==> src/rtl/pwm_dimmer.sv <==
// 16-step PWM dimmer with a handshaked duty shadow applied at period boundaries.
// Define PWM_FULLSCALE_EN to make duty 15 drive the output high for the full period.
module pwm_dimmer #(
   parameter int unsigned PRESCALE = 4
) (
   input  logic       clk,
   input  logic       reset,
   input  logic       en,
   input  logic [3:0] duty,
   input  logic       duty_valid,
   output logic       duty_ready,
   output logic       pwm_out,
   output logic [3:0] duty_active,
   output logic       period_start
);

   localparam int unsigned PW = (PRESCALE > 1) ? $clog2(PRESCALE) : 1;
   localparam logic [PW-1:0] PMAX = PW'(PRESCALE - 1);

   logic [PW-1:0] presc;
   logic [3:0]    phase;
   logic [3:0]    shadow;
   logic          pending;
   logic          tick;
   logic          boundary;
   logic          xfer;
   logic          full;

   assign tick     = en && (presc == PMAX);
   assign boundary = tick && (phase == 4'd15);
   assign xfer     = duty_valid && !pending;

   assign duty_ready = !pending;

`ifdef PWM_FULLSCALE_EN
   assign full = (duty_active == 4'd15);
`else
   assign full = 1'b0;
`endif

   assign pwm_out = en && (full || (phase < duty_active));

   always_ff @(posedge clk or negedge reset) begin
      if (!reset) begin
         presc        <= '0;
         phase        <= '0;
         shadow       <= '0;
         duty_active  <= '0;
         pending      <= 1'b0;
         period_start <= 1'b0;
      end else begin
         if (en) begin
            presc <= tick ? '0 : presc + 1'b1;
         end
         if (tick) begin
            phase <= phase + 4'd1;
         end
         // pending blocks new transfers, so apply and capture never collide
         if (boundary && pending) begin
            duty_active <= shadow;
            pending     <= 1'b0;
         end else if (xfer) begin
            shadow  <= duty;
            pending <= 1'b1;
         end
         period_start <= boundary;
      end
   end

endmodule

==> config.mk <==
export PLATFORM = ihp-sg13g2
export DESIGN_NAME = pwm_dimmer
export DESIGN_NICKNAME = d
export VERILOG_FILES = /design/src/rtl/pwm_dimmer.sv
export SDC_FILE = /design/constraint.sdc
export NUM_CORES = 1
export LEC_CHECK = 0
export ABC_AREA = 1
export BUFFER_PORTS_ARGS = -buffer_cell sg13g2_buf_2
export CORE_AREA = 25 25 88 91
export DETAILED_ROUTE_END_ITERATION = 7
export DIE_AREA = 0 0 113 116
export PLACE_DENSITY_LB_ADDON = 0.1
export SYNTH_ARGS = -nofsm -noshare
export SYNTH_HDL_FRONTEND = slang
export SYNTH_SLANG_ARGS = --single-unit
==> constraint.sdc <==
create_clock -name clk -period 0.9 [get_ports clk]
set_input_delay 0.09 -clock clk [delete_from_list [all_inputs] [get_ports clk]]
set_output_delay 0.09 -clock clk [all_outputs]
set_load 0.1 [all_outputs]
# After elaboration in Yosys (flattened, before gate mapping)
# Index checks and enable logic that the tools add are counted.
[op_classes]
n_addsub = 2
order_cmp = 1
n_eq_ne = 2
muxes = 3
bitwise = 1
n_reduce_logical = 8
[ops]
columns = ["op", "count"]
rows = [
  ["logical AND 1 bit", 5],
  ["adder 4 x 1 -> 4 bit (second input constant)", 1],
  ["equality test 4 bit (second input constant)", 1],
  ["less-than comparator 4 bit", 1],
  ["adder 2 x 1 -> 2 bit (second input constant)", 1],
  ["equality test 2 bit (second input constant)", 1],
  ["two-way mux 1 bit", 2],
  ["two-way mux 2 bit", 1],
  ["AND reduction 2 bit", 1],
  ["nonzero test 2 bit", 1],
  ["logical NOT 1 bit", 1],
  ["NOT 1 bit", 1],
]
[word_totals]
ff_bits = 16
in_bits = 8
wordCells = 23

# Longest topological paths before layout
# Gate-level depths: netlist of the first run.
[depth]
word_depth = 6
ltp_mapped = 6
depth_no_buf = 6

# Worst setup path before layout of the first run
# OpenSTA, ideal clock, no wires.
[synth_path]
path_kind = "register -> output"
start = "register duty_active[2]"
end = "output port pwm_out"
t_arrival_ns = 1.357
path_slack_ns = -0.547
path_stages_with_launch = 7
n_path_buf = 0
path_cell_list = "dfrbpq_1 inv_1 nor2_1 nor2_1 nand2_1 nand2_1 a21oi_1"
[synth_via]
elab_chain_len = 2
[synth_lines]
columns = ["item", "line", "text"]
rows = [
  ["start: declaration", "13", "output logic [3:0] duty_active,"],
  ["start signal: assignment", "60", "duty_active <= shadow;"],
  ["less-than comparator 4 bit", "41", "assign pwm_out = en && (full || (phase < duty_active));"],
  ["logical AND 1 bit", "41", ""],
  ["end: declaration", "12", "output logic pwm_out,"],
]
# Every way passes these cells.

# Worst setup path after layout of the first run
[layout_path]
start = "register phase[1]"
end = "output port pwm_out"
[layout_via]
elab_chain_len = 2
[layout_lines]
columns = ["item", "line", "text"]
rows = [
  ["start: declaration", "21", "logic [3:0] phase;"],
  ["start signal: assignment", "56", "phase <= phase + 4'd1;"],
  ["less-than comparator 4 bit", "41", ""],
  ["logical AND 1 bit", "41", ""],
]
# Every way passes these cells.

==> results by group, run 1 <==
Run status
  • Status: finished, violations left
  • Failing checks: setup timing

Clocking
  • CTS sink count: 16
  • Clk pin slew, worst setup/hold paths: 0.06 ns
  • CTS root buf: buf_2
  • Clock latency on the worst-skew pair: 0.19 ns
  • Hold_buf cts: 0
  • CTS tree: built
  • CTS max path bufs: 2
  • # H-tree levels: 2
  • Num CTS Buffers: 5

Drt
  • Routed length on Metal4: 21 um
  • Vias per cell: 5.23
  • Initial DRC count: 15
  • ANT nets after route: 0
  • Vias post-DR: 523
  • Routed wl Metal3: 1050 um
  • DR WL/cell: 23.1 um
  • Total Wirelength: 2310 um
  • DRT Pass-1 Iters: 2
  • Metal2 WL: 1240 um
  • Residual DRC: 0

STA
  • Final min period: 0.904 ns
  • Worst clock skew: 0.00636 ns
  • Unrepaired setup endpoints after global routing: yes
  • Fin crit share: 100%
  • Max-fanout violation count: 0
  • Fmax: 1110 MHz
  • Final hold vios: 0
  • Final Slew Violations: 0
  • Slew @ Worst Pin: 0.218 ns
  • Final WS setup: -0.00394 ns
  • # setup viols final: 1
  • Setup TNS: -0.00394 ns
  • Slew headroom: 91.3%

Synth
  • Yosys warns: 1
  • Sequential area share after synthesis: 60.3%
  • FF+latch count, synth: 16
  • Syn Inst Count: 70
  • Count of cell types in the netlist: 17
  • Syn Area/Cell: 18.6 sq um
  • Mapped Area: 1300 sq um
  • Synth Net Count: 78

Setup path
  • Worst setup SP type: register
  • CP Max Fanout: 5
  • Kind of critical path: reg2out
  • Critical path capture point type: output pin
  • Crit path arrival time: 0.81 ns
  • Critical path required time: 0.81 ns

Global route
  • Grt total ovfl: 0
  • Largest net degree at the start of global routing: 8
  • Global-route wire length before repair: 3740 um
  • Vias in the first global route: 586
  • Global Route Usage Sum: 2.76%
  • Initial antenna violation count: 0

Floorplanning
  • Die span in x: 113 um
  • Die area: 13100 sq um
  • Core region area: 4010 sq um
  • Die Height: 116 um
  • # rows: 17
  • # Taps: 0
  • Starting Density: 32.4%
  • Ports: 15

Worst hold path
  • Worst hold path type: in2reg

Final layout
  • Fraction of layout cells with a size suffix above 1: 48.0%
  • # diodes: 0
  • Fillers: 250
  • Finished Layout Cells: 100
  • Nets: 107
  • Area growth, synth to finish: 24.8%
  • Fin area: 1620 sq um

Place
  • Hpwl dp: 1720 um
  • IO buf count: 14
  • Placer Congestion: 0.471
  • Placed cells: 88
  • Post-DP Area: 1480 sq um

Power and ir drop
  • P_leak: 0.158 uW
  • Power, Total: 2620 uW
  • Worst vdd ir: 10300 uV
  • Pwr per Cell Area: 1610 nW/um^2

Run
  • Max Cap Violations: 0
[report_power, final]
group | internal [uW] | total (uW) | switching (uW)
Clock | 147 | 315 | 168
Combinational | 289 | 790 | 501
Sequential | 1370 | 1510 | 144
Total | 1810 | 2620 | 814
[cells in the final DEF (no fill, tap or decap), types with 2 or more instances in the layout]
cell type	netlist	routed
dfrbpq_1	16	9
buf_2	0	22
nand2_2	2	5
xnor2_1	3	3
mux2_1	4	4
nor2_1	6	2
nand4_1	4	4
buf_1	0	7
nand2_1	14	11
nand3_1	3	3
o21ai_1	2	2
nor3_2	2	2
inv_2	2	5
dfrbpq_2	0	7
nor2_2	0	4
inv_1	6	3
[cell families after synthesis]
group                     count (synthesis)  share of synthesized area [%]
AOI/OAI and AO/OA                         5                           3.62
xor gates and xnor gates                  4                           4.46
buffers and inverters                     8                           3.63
DFF                                      16                           60.3
muxes                                     4                           5.58
and+or+nand+nor                          33                           22.5
[layout make-up]
cell class	count	area (sq um)	share of cell area, %
flip-flops and latches	16	797	49.1
multi-input cells	46	501	30.8
repair buffers	22	207	12.7
clock buffers	8	67.1	4.13
inverters	8	52.6	3.24
[synth_stat cells]
| cell | number | share of area, % |
|---|---|---|
| mux2_1 | 4 | 5.6 |
| inv_2 | 2 | 1.1 |
| a22oi_1 | 1 | 0.83 |
| nor2b_2 | 1 | 0.98 |
| xnor2_1 | 3 | 3.3 |
| nand2_2 | 2 | 1.7 |
| nor2b_1 | 1 | 0.70 |
| a21oi_1 | 2 | 1.4 |
| xor2_1 | 1 | 1.1 |
| dfrbpq_1 | 16 | 60 |
| nor3_2 | 2 | 2.5 |
| nand4_1 | 4 | 3.3 |
| nor2_1 | 6 | 3.3 |
| nand3_1 | 3 | 2.1 |
| inv_1 | 6 | 2.5 |
| nand2_1 | 14 | 7.8 |
| o21ai_1 | 2 | 1.4 |
[final timing paths]
path / startpoint / endpoint / slack, ns / cells past startpoint
setup / recovery: phase[1] / pwm_out / -0.004 / 6
hold / removal: en / presc[0] / 0.07 / 2
setup reg to reg: phase[0] / duty_active[0] / 0.02 / 6
hold reg to reg: presc[1] / presc[1] / 0.30 / 1
max in group asynchronous: reset / duty_active[0] / 0.56 / 2
min in group asynchronous: reset / presc[1] / 0.10 / 1
[per-layer routing]
layer	share of wire (%)	track usage, %	up-vias
Metal1	-	-	299
Metal2	54	6.75	222
Metal3	45	4.48	2
Metal4	0.91	0	0
Metal5	0	0	-
[sequential cells by signal, indices dropped and copies added, names as in the netlist]
signal        flops
duty_active       4
pending           1
presc             2
shadow            4
period_start      1
phase             4
[metrics by stage]
stage	utilization [%]	hold slack, ns	setup WS, ns
floorplan	-	0.163	-0.121
global placement	36.8	0.268	0.0770
detailed placement	36.8	0.273	0.0604
CTS	40.1	0.0737	-0.0133
global route	40.5	0.0609	-0.0976
finish	40.5	0.0731	-0.00394
[critical path, stage by stage (launching register included)]
cell and delay (ns):
dfrbpq_2 0.22, nand2_1 0.05, nand2_2 0.06, nand2_2 0.04, nand2_2 0.05, a21oi_2 0.09, buf_8 0.12
[timing repair]
action	in CTS	in global routing
endpoints found under the setup margin	1	5
resized for setup	10	5
cloned	0	0
hold endpoints to repair	0	0
setup buffers	4	0
pin swaps	2	2
No activity file was read; power rests on OpenSTA's default activity.
==> run 2: changes to the inputs <==
- clock period: 0.9 -> 1.1 ns (I/O delays scaled with it)
==> run 2 against run 1 <==
The run now ends clean. Largest cell class unchanged. Clock power decreased by 21%. Total power decreased by 21%. Cell count decreased by 6.0%. Setup slack improved by 0.14 ns. Clock skew increased by 0.0016 ns. Largest power group unchanged. Sequential share of layout area increased by 2.4 points. Critical path type unchanged. Via count decreased by 1.3%. Count of clock-buffer cells in the layout unchanged. Core utilization decreased by 2.1 points. Cell area decreased by 5.1%. Non-clock buffer count decreased by 6.
==> results by group, run 2 (synthesized netlist as in run 1, its figures left out) <==
Place
  • Hpwl dp: 1770 um (+2.5%)
  • Placer Congestion: 0.470 (-0.30%)
  • Place WS: 0.241 ns (+0.181 ns)
  • Post-DP Area: 1460 sq um (-1.2%)
  • IO buf count: 14 (unchanged)

Global route
  • Metal2 global-route usage: 6.22% (-0.53 points)
  • GR peak layer: Metal2
  • Initial antenna violation count: 0 (unchanged)
  • Grt total ovfl: 0 (unchanged)
  • Global-route wire length before repair: 3430 um (-8.3%)
  • Largest net degree at the start of global routing: 8 (unchanged)
  • Vias in the first global route: 556 (-5.1%)
  • Routing usage on Metal3: 4.23% (-0.25 points)
  • Global Route Usage Sum: 2.57% (-0.19 points)
  • Metal4 usage: 0% (unchanged)

Clocking
  • # H-tree levels: 2 (unchanged)
  • # Post-CTS Setup Buffers: 0 (-4)
  • CTS max path bufs: 2 (unchanged)
  • Hold_buf cts: 0 (unchanged)
  • CTS root buf: buf_2
  • CTS sink count: 16 (unchanged)
  • Post_cts resized: 0 (-10)
  • Clk pin slew, worst setup/hold paths: 0.05 ns (about the same)
  • Clock latency on the worst-skew pair: 0.18 ns (about the same)
  • Num CTS Buffers: 5 (unchanged)
  • CTS tree: built

Setup path
  • Critical Path Max Stage Delay: 0.21 ns (about the same)
  • R2r setup slk: 0.23 ns (+0.21 ns)
  • Slowest cell on the critical path: dfrbpq_2
  • Cell class contributing the biggest share of worst-path delay: simple AND/OR/NAND/NOR gates
  • R2R Path End: duty_active[3]
  • Worst setup SP type: register
  • Cell chain of the critical path: nor2_1 > nand2_1 > nand2_1 > nand2_1 > a21oi_2 > buf_8
  • R2R cell count: 5 (-1)
  • Crit path arrival time: 0.85 ns (+0.04 ns)
  • Critical path required time: 0.99 ns (+0.18 ns)
  • Cell with the most instances on the worst path: nand2_1
  • Worst R2R Start: phase[1]
  • Kind of critical path: reg2out
  • Critical path capture point type: output pin
  • CP Max Fanout: 5 (unchanged)
  • Worst path buffer plus inverter count: 1 (unchanged)

Floorplanning
  • Die span in x: 113 um (unchanged)
  • Starting Density: 32.4% (unchanged)
  • # rows: 17 (unchanged)
  • Core region area: 4010 sq um (unchanged)
  • Die area: 13100 sq um (unchanged)
  • Die Height: 116 um (unchanged)
  • # Taps: 0 (unchanged)
  • Ports: 15 (unchanged)

STA
  • Setup TNS: 0 ns (+0.00394 ns)
  • # setup viols final: 0 (-1)
  • Worst clock skew: 0.00799 ns (+0.00163 ns)
  • Slew @ Worst Pin: 0.218 ns (+0.0000460 ns)
  • Slew headroom: 91.3% (about the same)
  • Hold Slack: 0.0923 ns (+0.0192 ns)
  • Final Slew Violations: 0 (unchanged)
  • Fmax: 1040 MHz
  • Final min period: 0.963 ns
  • Max-fanout violation count: 0 (unchanged)
  • Final hold vios: 0 (unchanged)
  • Unrepaired setup endpoints after global routing: no
  • Fin crit share: 87.5%
  • Final WS setup: 0.137 ns (+0.141 ns)

Run
  • Max Cap Violations: 0 (unchanged)

Power and ir drop
  • Pwr per Cell Area: 1340 nW/um^2 (-17%)
  • Worst vdd ir: 17600 uV (+72%)
  • P_leak: 0.159 uW (+0.36%)

Final layout
  • Fin area: 1540 sq um (-5.1%)
  • Fraction of layout cells with a size suffix above 1: 35.1% (-13 points)
  • Commonest non-fill, non-tap cell in the layout: buf_2
  • Top flop regs: duty_active x4, phase x4, shadow x4
  • Nets: 101 (-5.6%)
  • Commonest non-fill, non-tap cells in the layout: buf_2 (18), nand2_1 (14), dfrbpq_1 (11)
  • # diodes: 0 (unchanged)
  • Area growth, synth to finish: 18.4%

Worst hold path
  • Hold_sp: en
  • Worst hold path type: in2reg
  • Hold EP: presc[0]
  • Hold path cells: 2 (unchanged)

Drt
  • Vias per cell: 5.49 (+5.0%)
  • Residual DRC: 0 (unchanged)
  • DR WL/cell: 22.9 um (-0.80%)
  • DRT Pass-1 Iters: 3 (+1)
  • Vias post-DR: 516 (-1.3%)
  • Total Wirelength: 2160 um (-6.8%)
  • ANT nets after route: 0 (unchanged)
  • Initial DRC count: 18 (+3)

Run status
  • Status: finished, final reports clean
==> run 2: cell count changes in the layout (fill, tap and decap cells not counted), moves of 3 or more <==
cell     change
buf_2        -4
nand2_1      +3
nand2_2      -3
nor2_1       +4
nor2_2       -4
==> run 2: worst reg2reg max path: stages (launching register included) <==
cell	delay [ns]
dfrbpq_1	0.24
nand2_2	0.08
nor3_2	0.14
nand3_1	0.19
nand2_1	0.07
nand2_1	0.05
==> run 2: worst max-delay path by stage <==
stage / cells past startpoint / slack (ns) / from / endpoint
floorplan: 6 / 0.06 / duty_active[2] / pwm_out
global placement: 7 / 0.26 / duty_active[0] / pwm_out
detailed placement: 6 / 0.24 / phase[0] / pwm_out
CTS: 6 / 0.02 / phase[0] / pwm_out
global route: 6 / 0.02 / phase[0] / pwm_out
finish: 6 / 0.14 / phase[0] / pwm_out
==> run 2: area by class of cell <==
cell class,count,area [sq um]
Clock buffer,8,67.1
Fill cell,268,2470
Inverter,8,49.0
Multi-Input combinational cell,46,475
Sequential cell,16,793
Timing Repair Buffer,16,156
==> run 2: stage by stage <==
stage | util, % | total power [uW] | cells
2_1_floorplan | - | 1680 | 70
3_3_place_gp | 36.3 | 1830 | 86
3_5_place_dp | 36.3 | 1830 | 86
4_1_cts | 38.0 | 2070 | 94
5_1_grt | 38.4 | 2170 | 94
6_report | 38.4 | 2060 | 94
==> run 2: where the power goes <==
part           switching (uW)  internal [uW]  total [uW]
clock network             129            120         249
registers                 130           1110        1240
logic                     367            200         567
==> run 2: per-layer routing <==
| layer | wire (um) | vias to the layer above |
|---|---|---|
| Metal3 | 1010 | 2 |
| Metal4 | 5 | 0 |
| Metal1 | - | 287 |
| Metal5 | 0 | - |
| Metal2 | 1140 | 227 |
==> run 3: changes to the inputs <==
- PLACE_DENSITY: unset -> 0.5
- PLACE_DENSITY_LB_ADDON: 0.1 -> unset
==> run 3 against run 2 <==
Sequential power barely moved. Clock skew grew 0.0026 ns. Worst hold slack got worse by 0.015 ns. Sequential share of layout area decreased by 0.12 points. Routed wire length is 5.2% higher. Cell area is 0.23% higher. Global-route usage rose by 0.15 points. Cell count stayed put. Maximum frequency about the same. First-iteration DRC count up 130%. Core utilization rose by 0.091 points.
==> results by group, run 3 (synthesized netlist as in run 1, its figures left out) <==
Run status
  • Status: finished, final reports clean

Drt
  • Initial DRC count: 41 (+23)
  • Residual DRC: 0 (unchanged)
  • Vias post-DR: 502 (-2.7%)
  • Total Wirelength: 2270 um (+5.2%)
  • DRT Pass-1 Iters: 4 (+1)
  • Vias per cell: 5.34 (-2.7%)
  • DR WL/cell: 24.1 um (+5.2%)
  • ANT nets after route: 0 (unchanged)

Final layout
  • Commonest non-fill, non-tap cells in the layout: buf_2 (18), nand2_1 (14), dfrbpq_1 (11)
  • Top flop regs: duty_active x4, phase x4, shadow x4
  • Nets: 101 (unchanged)
  • Commonest non-fill, non-tap cell in the layout: buf_2
  • Util after Layout: 38.5% (+0.091 points)
  • # diodes: 0 (unchanged)
  • Area growth, synth to finish: 18.7%
  • Finished Layout Cells: 94 (unchanged)
  • Fraction of layout cells with a size suffix above 1: 36.2% (+1.1 points)

STA
  • Slew @ Worst Pin: 0.257 ns (+0.0392 ns)
  • Fin crit share: 87.4% (about the same)
  • Setup TNS: 0 ns (unchanged)
  • Fmax: 1040 MHz (about the same)
  • # setup viols final: 0 (unchanged)
  • Final hold vios: 0 (unchanged)
  • Max-fanout violation count: 0 (unchanged)
  • Final Slew Violations: 0 (unchanged)
  • Final min period: 0.962 ns (-0.000599 ns)
  • Hold Slack: 0.0770 ns (-0.0153 ns)
  • Slew headroom: 89.7% (-1.6 points)
  • Unrepaired setup endpoints after global routing: no
  • Worst clock skew: 0.0106 ns (+0.00256 ns)

Power and ir drop
  • Gate power share: 27.6% (about the same)
  • Cell internal pwr: 1440 uW (about the same)
  • P_sw: 637 uW (+1.8%)
  • P_leak: 0.158 uW (-0.45%)
  • Part of the power in the clock network: 12.2% (about the same)
  • Switching Share: 30.7% (+0.37 points)
  • Pwr per Cell Area: 1340 nW/um^2 (+0.33%)
  • Seq pwr share: 60.2% (-0.2 points)
  • Worst vdd ir: 4620 uV (-74%)

Clocking
  • CTS sink count: 16 (unchanged)
  • CTS max path bufs: 2 (unchanged)
  • # H-tree levels: 2 (unchanged)
  • CTS tree: built
  • Clock latency on the worst-skew pair: 0.19 ns (about the same)
  • Clk pin slew, worst setup/hold paths: 0.06 ns (about the same)
  • Num CTS Buffers: 5 (unchanged)
  • CTS root buf: buf_2

Setup path
  • Critical path capture point type: output pin
  • Kind of critical path: reg2out
  • Cell class contributing the biggest share of worst-path delay: flip-flops
  • Crit path from: phase[1]
  • CP Max Fanout: 5 (unchanged)
  • Worst R2R Start: phase[1]
  • Critical Path Max Stage Delay: 0.23 ns (+0.02 ns)
  • Worst setup SP type: register
  • Slowest cell on the critical path: dfrbpq_1
  • Crit path arrival time: 0.85 ns (about the same)
  • Cell chain of the critical path: nor2_1 > nor2_1 > nand2_1 > nand2_1 > a21oi_2 > buf_8
  • Worst path buffer plus inverter count: 1 (unchanged)
  • Critical path required time: 0.99 ns (about the same)

Global route
  • Global Route Usage Sum: 2.72% (+0.15 points)
  • Vias in the first global route: 580 (+4.3%)
  • Global-route wire length before repair: 3600 um (+5.0%)
  • Initial antenna violation count: 0 (unchanged)
  • Largest net degree at the start of global routing: 9 (+1)
  • Grt total ovfl: 0 (unchanged)

Floorplanning
  • Core region area: 4010 sq um (unchanged)
  • Die area: 13100 sq um (unchanged)
  • Die span in x: 113 um (unchanged)
  • # rows: 17 (unchanged)
  • # Taps: 0 (unchanged)
  • Ports: 15 (unchanged)
  • Die Height: 116 um (unchanged)
  • Starting Density: 32.4% (unchanged)

Worst hold path
  • Hold_sp: en
  • Worst hold path type: in2reg

Place
  • IO buf count: 14 (unchanged)
  • Placed cells: 86 (unchanged)
  • Hpwl dp: 1750 um (-0.71%)
  • Placer Congestion: 0.463 (-1.4%)

Run
  • Max Cap Violations: 0 (unchanged)
==> run 3: cell type report <==
class	instances	area (sq um)
repair buffers	16	156
flip-flops and latches	16	793
multi-input cells	46	479
fillers	270	2470
inverters	8	49.0
clock buffers	8	67.1
==> run 3: final timing paths <==
check | cells after the start | slack (ns) | endpoint
min reg2reg | 1 | 0.30 | presc[1]
max reg2reg | 5 | 0.22 | duty_active[0]
min | 2 | 0.08 | presc[0]
min in group asynchronous | 2 | 0.34 | presc[1]
max in group asynchronous | 2 | 0.70 | duty_active[2]
max | 6 | 0.14 | pwm_out
==> run 3: per-layer routing <==
layer	vias to the layer above	share of wire [%]	GRT usage (%)	wire length, um
Metal1	287	-	-	-
Metal5	-	0	0	0
Metal3	4	40	4.12	900
Metal2	211	59	7.03	1340
Metal4	0	1.2	0	28
==> run 3: power by group through the flow <==
stage / sequential (uW) / clock, uW / combinational (uW)
finish: 1250 / 252 / 573
global route: 1270 / 290 / 621
CTS: 1250 / 261 / 572
detailed placement: 1260 / 0 / 568
global placement: 1260 / 0 / 562
floorplan: 1360 / 0 / 320
==> run 3: timing repair <==
action,4_1_cts,5_1_grt
gates resized for setup,0,4
hold buffers,0,0
setup buffers,0,0
endpoints found under the setup margin,0,1
==> run 3: worst register-to-register path: stages (launching register included) <==
cell and delay, ns:
dfrbpq_1 0.25, nand2_2 0.08, nor3_2 0.14, nand3_1 0.17
nand2_1 0.07, nand2_1 0.05
==> run 3: stage by stage <==
stage / instance area, sq um / setup slack [ns] / total power (uW)
4_1_cts: 1520 / 0.00718 / 2080
5_1_grt: 1540 / 0.0117 / 2180
6_report: 1540 / 0.138 / 2070
3_3_place_gp: 1460 / 0.228 / 1820
3_5_place_dp: 1460 / 0.233 / 1830
2_1_floorplan: 1320 / 0.0592 / 1680
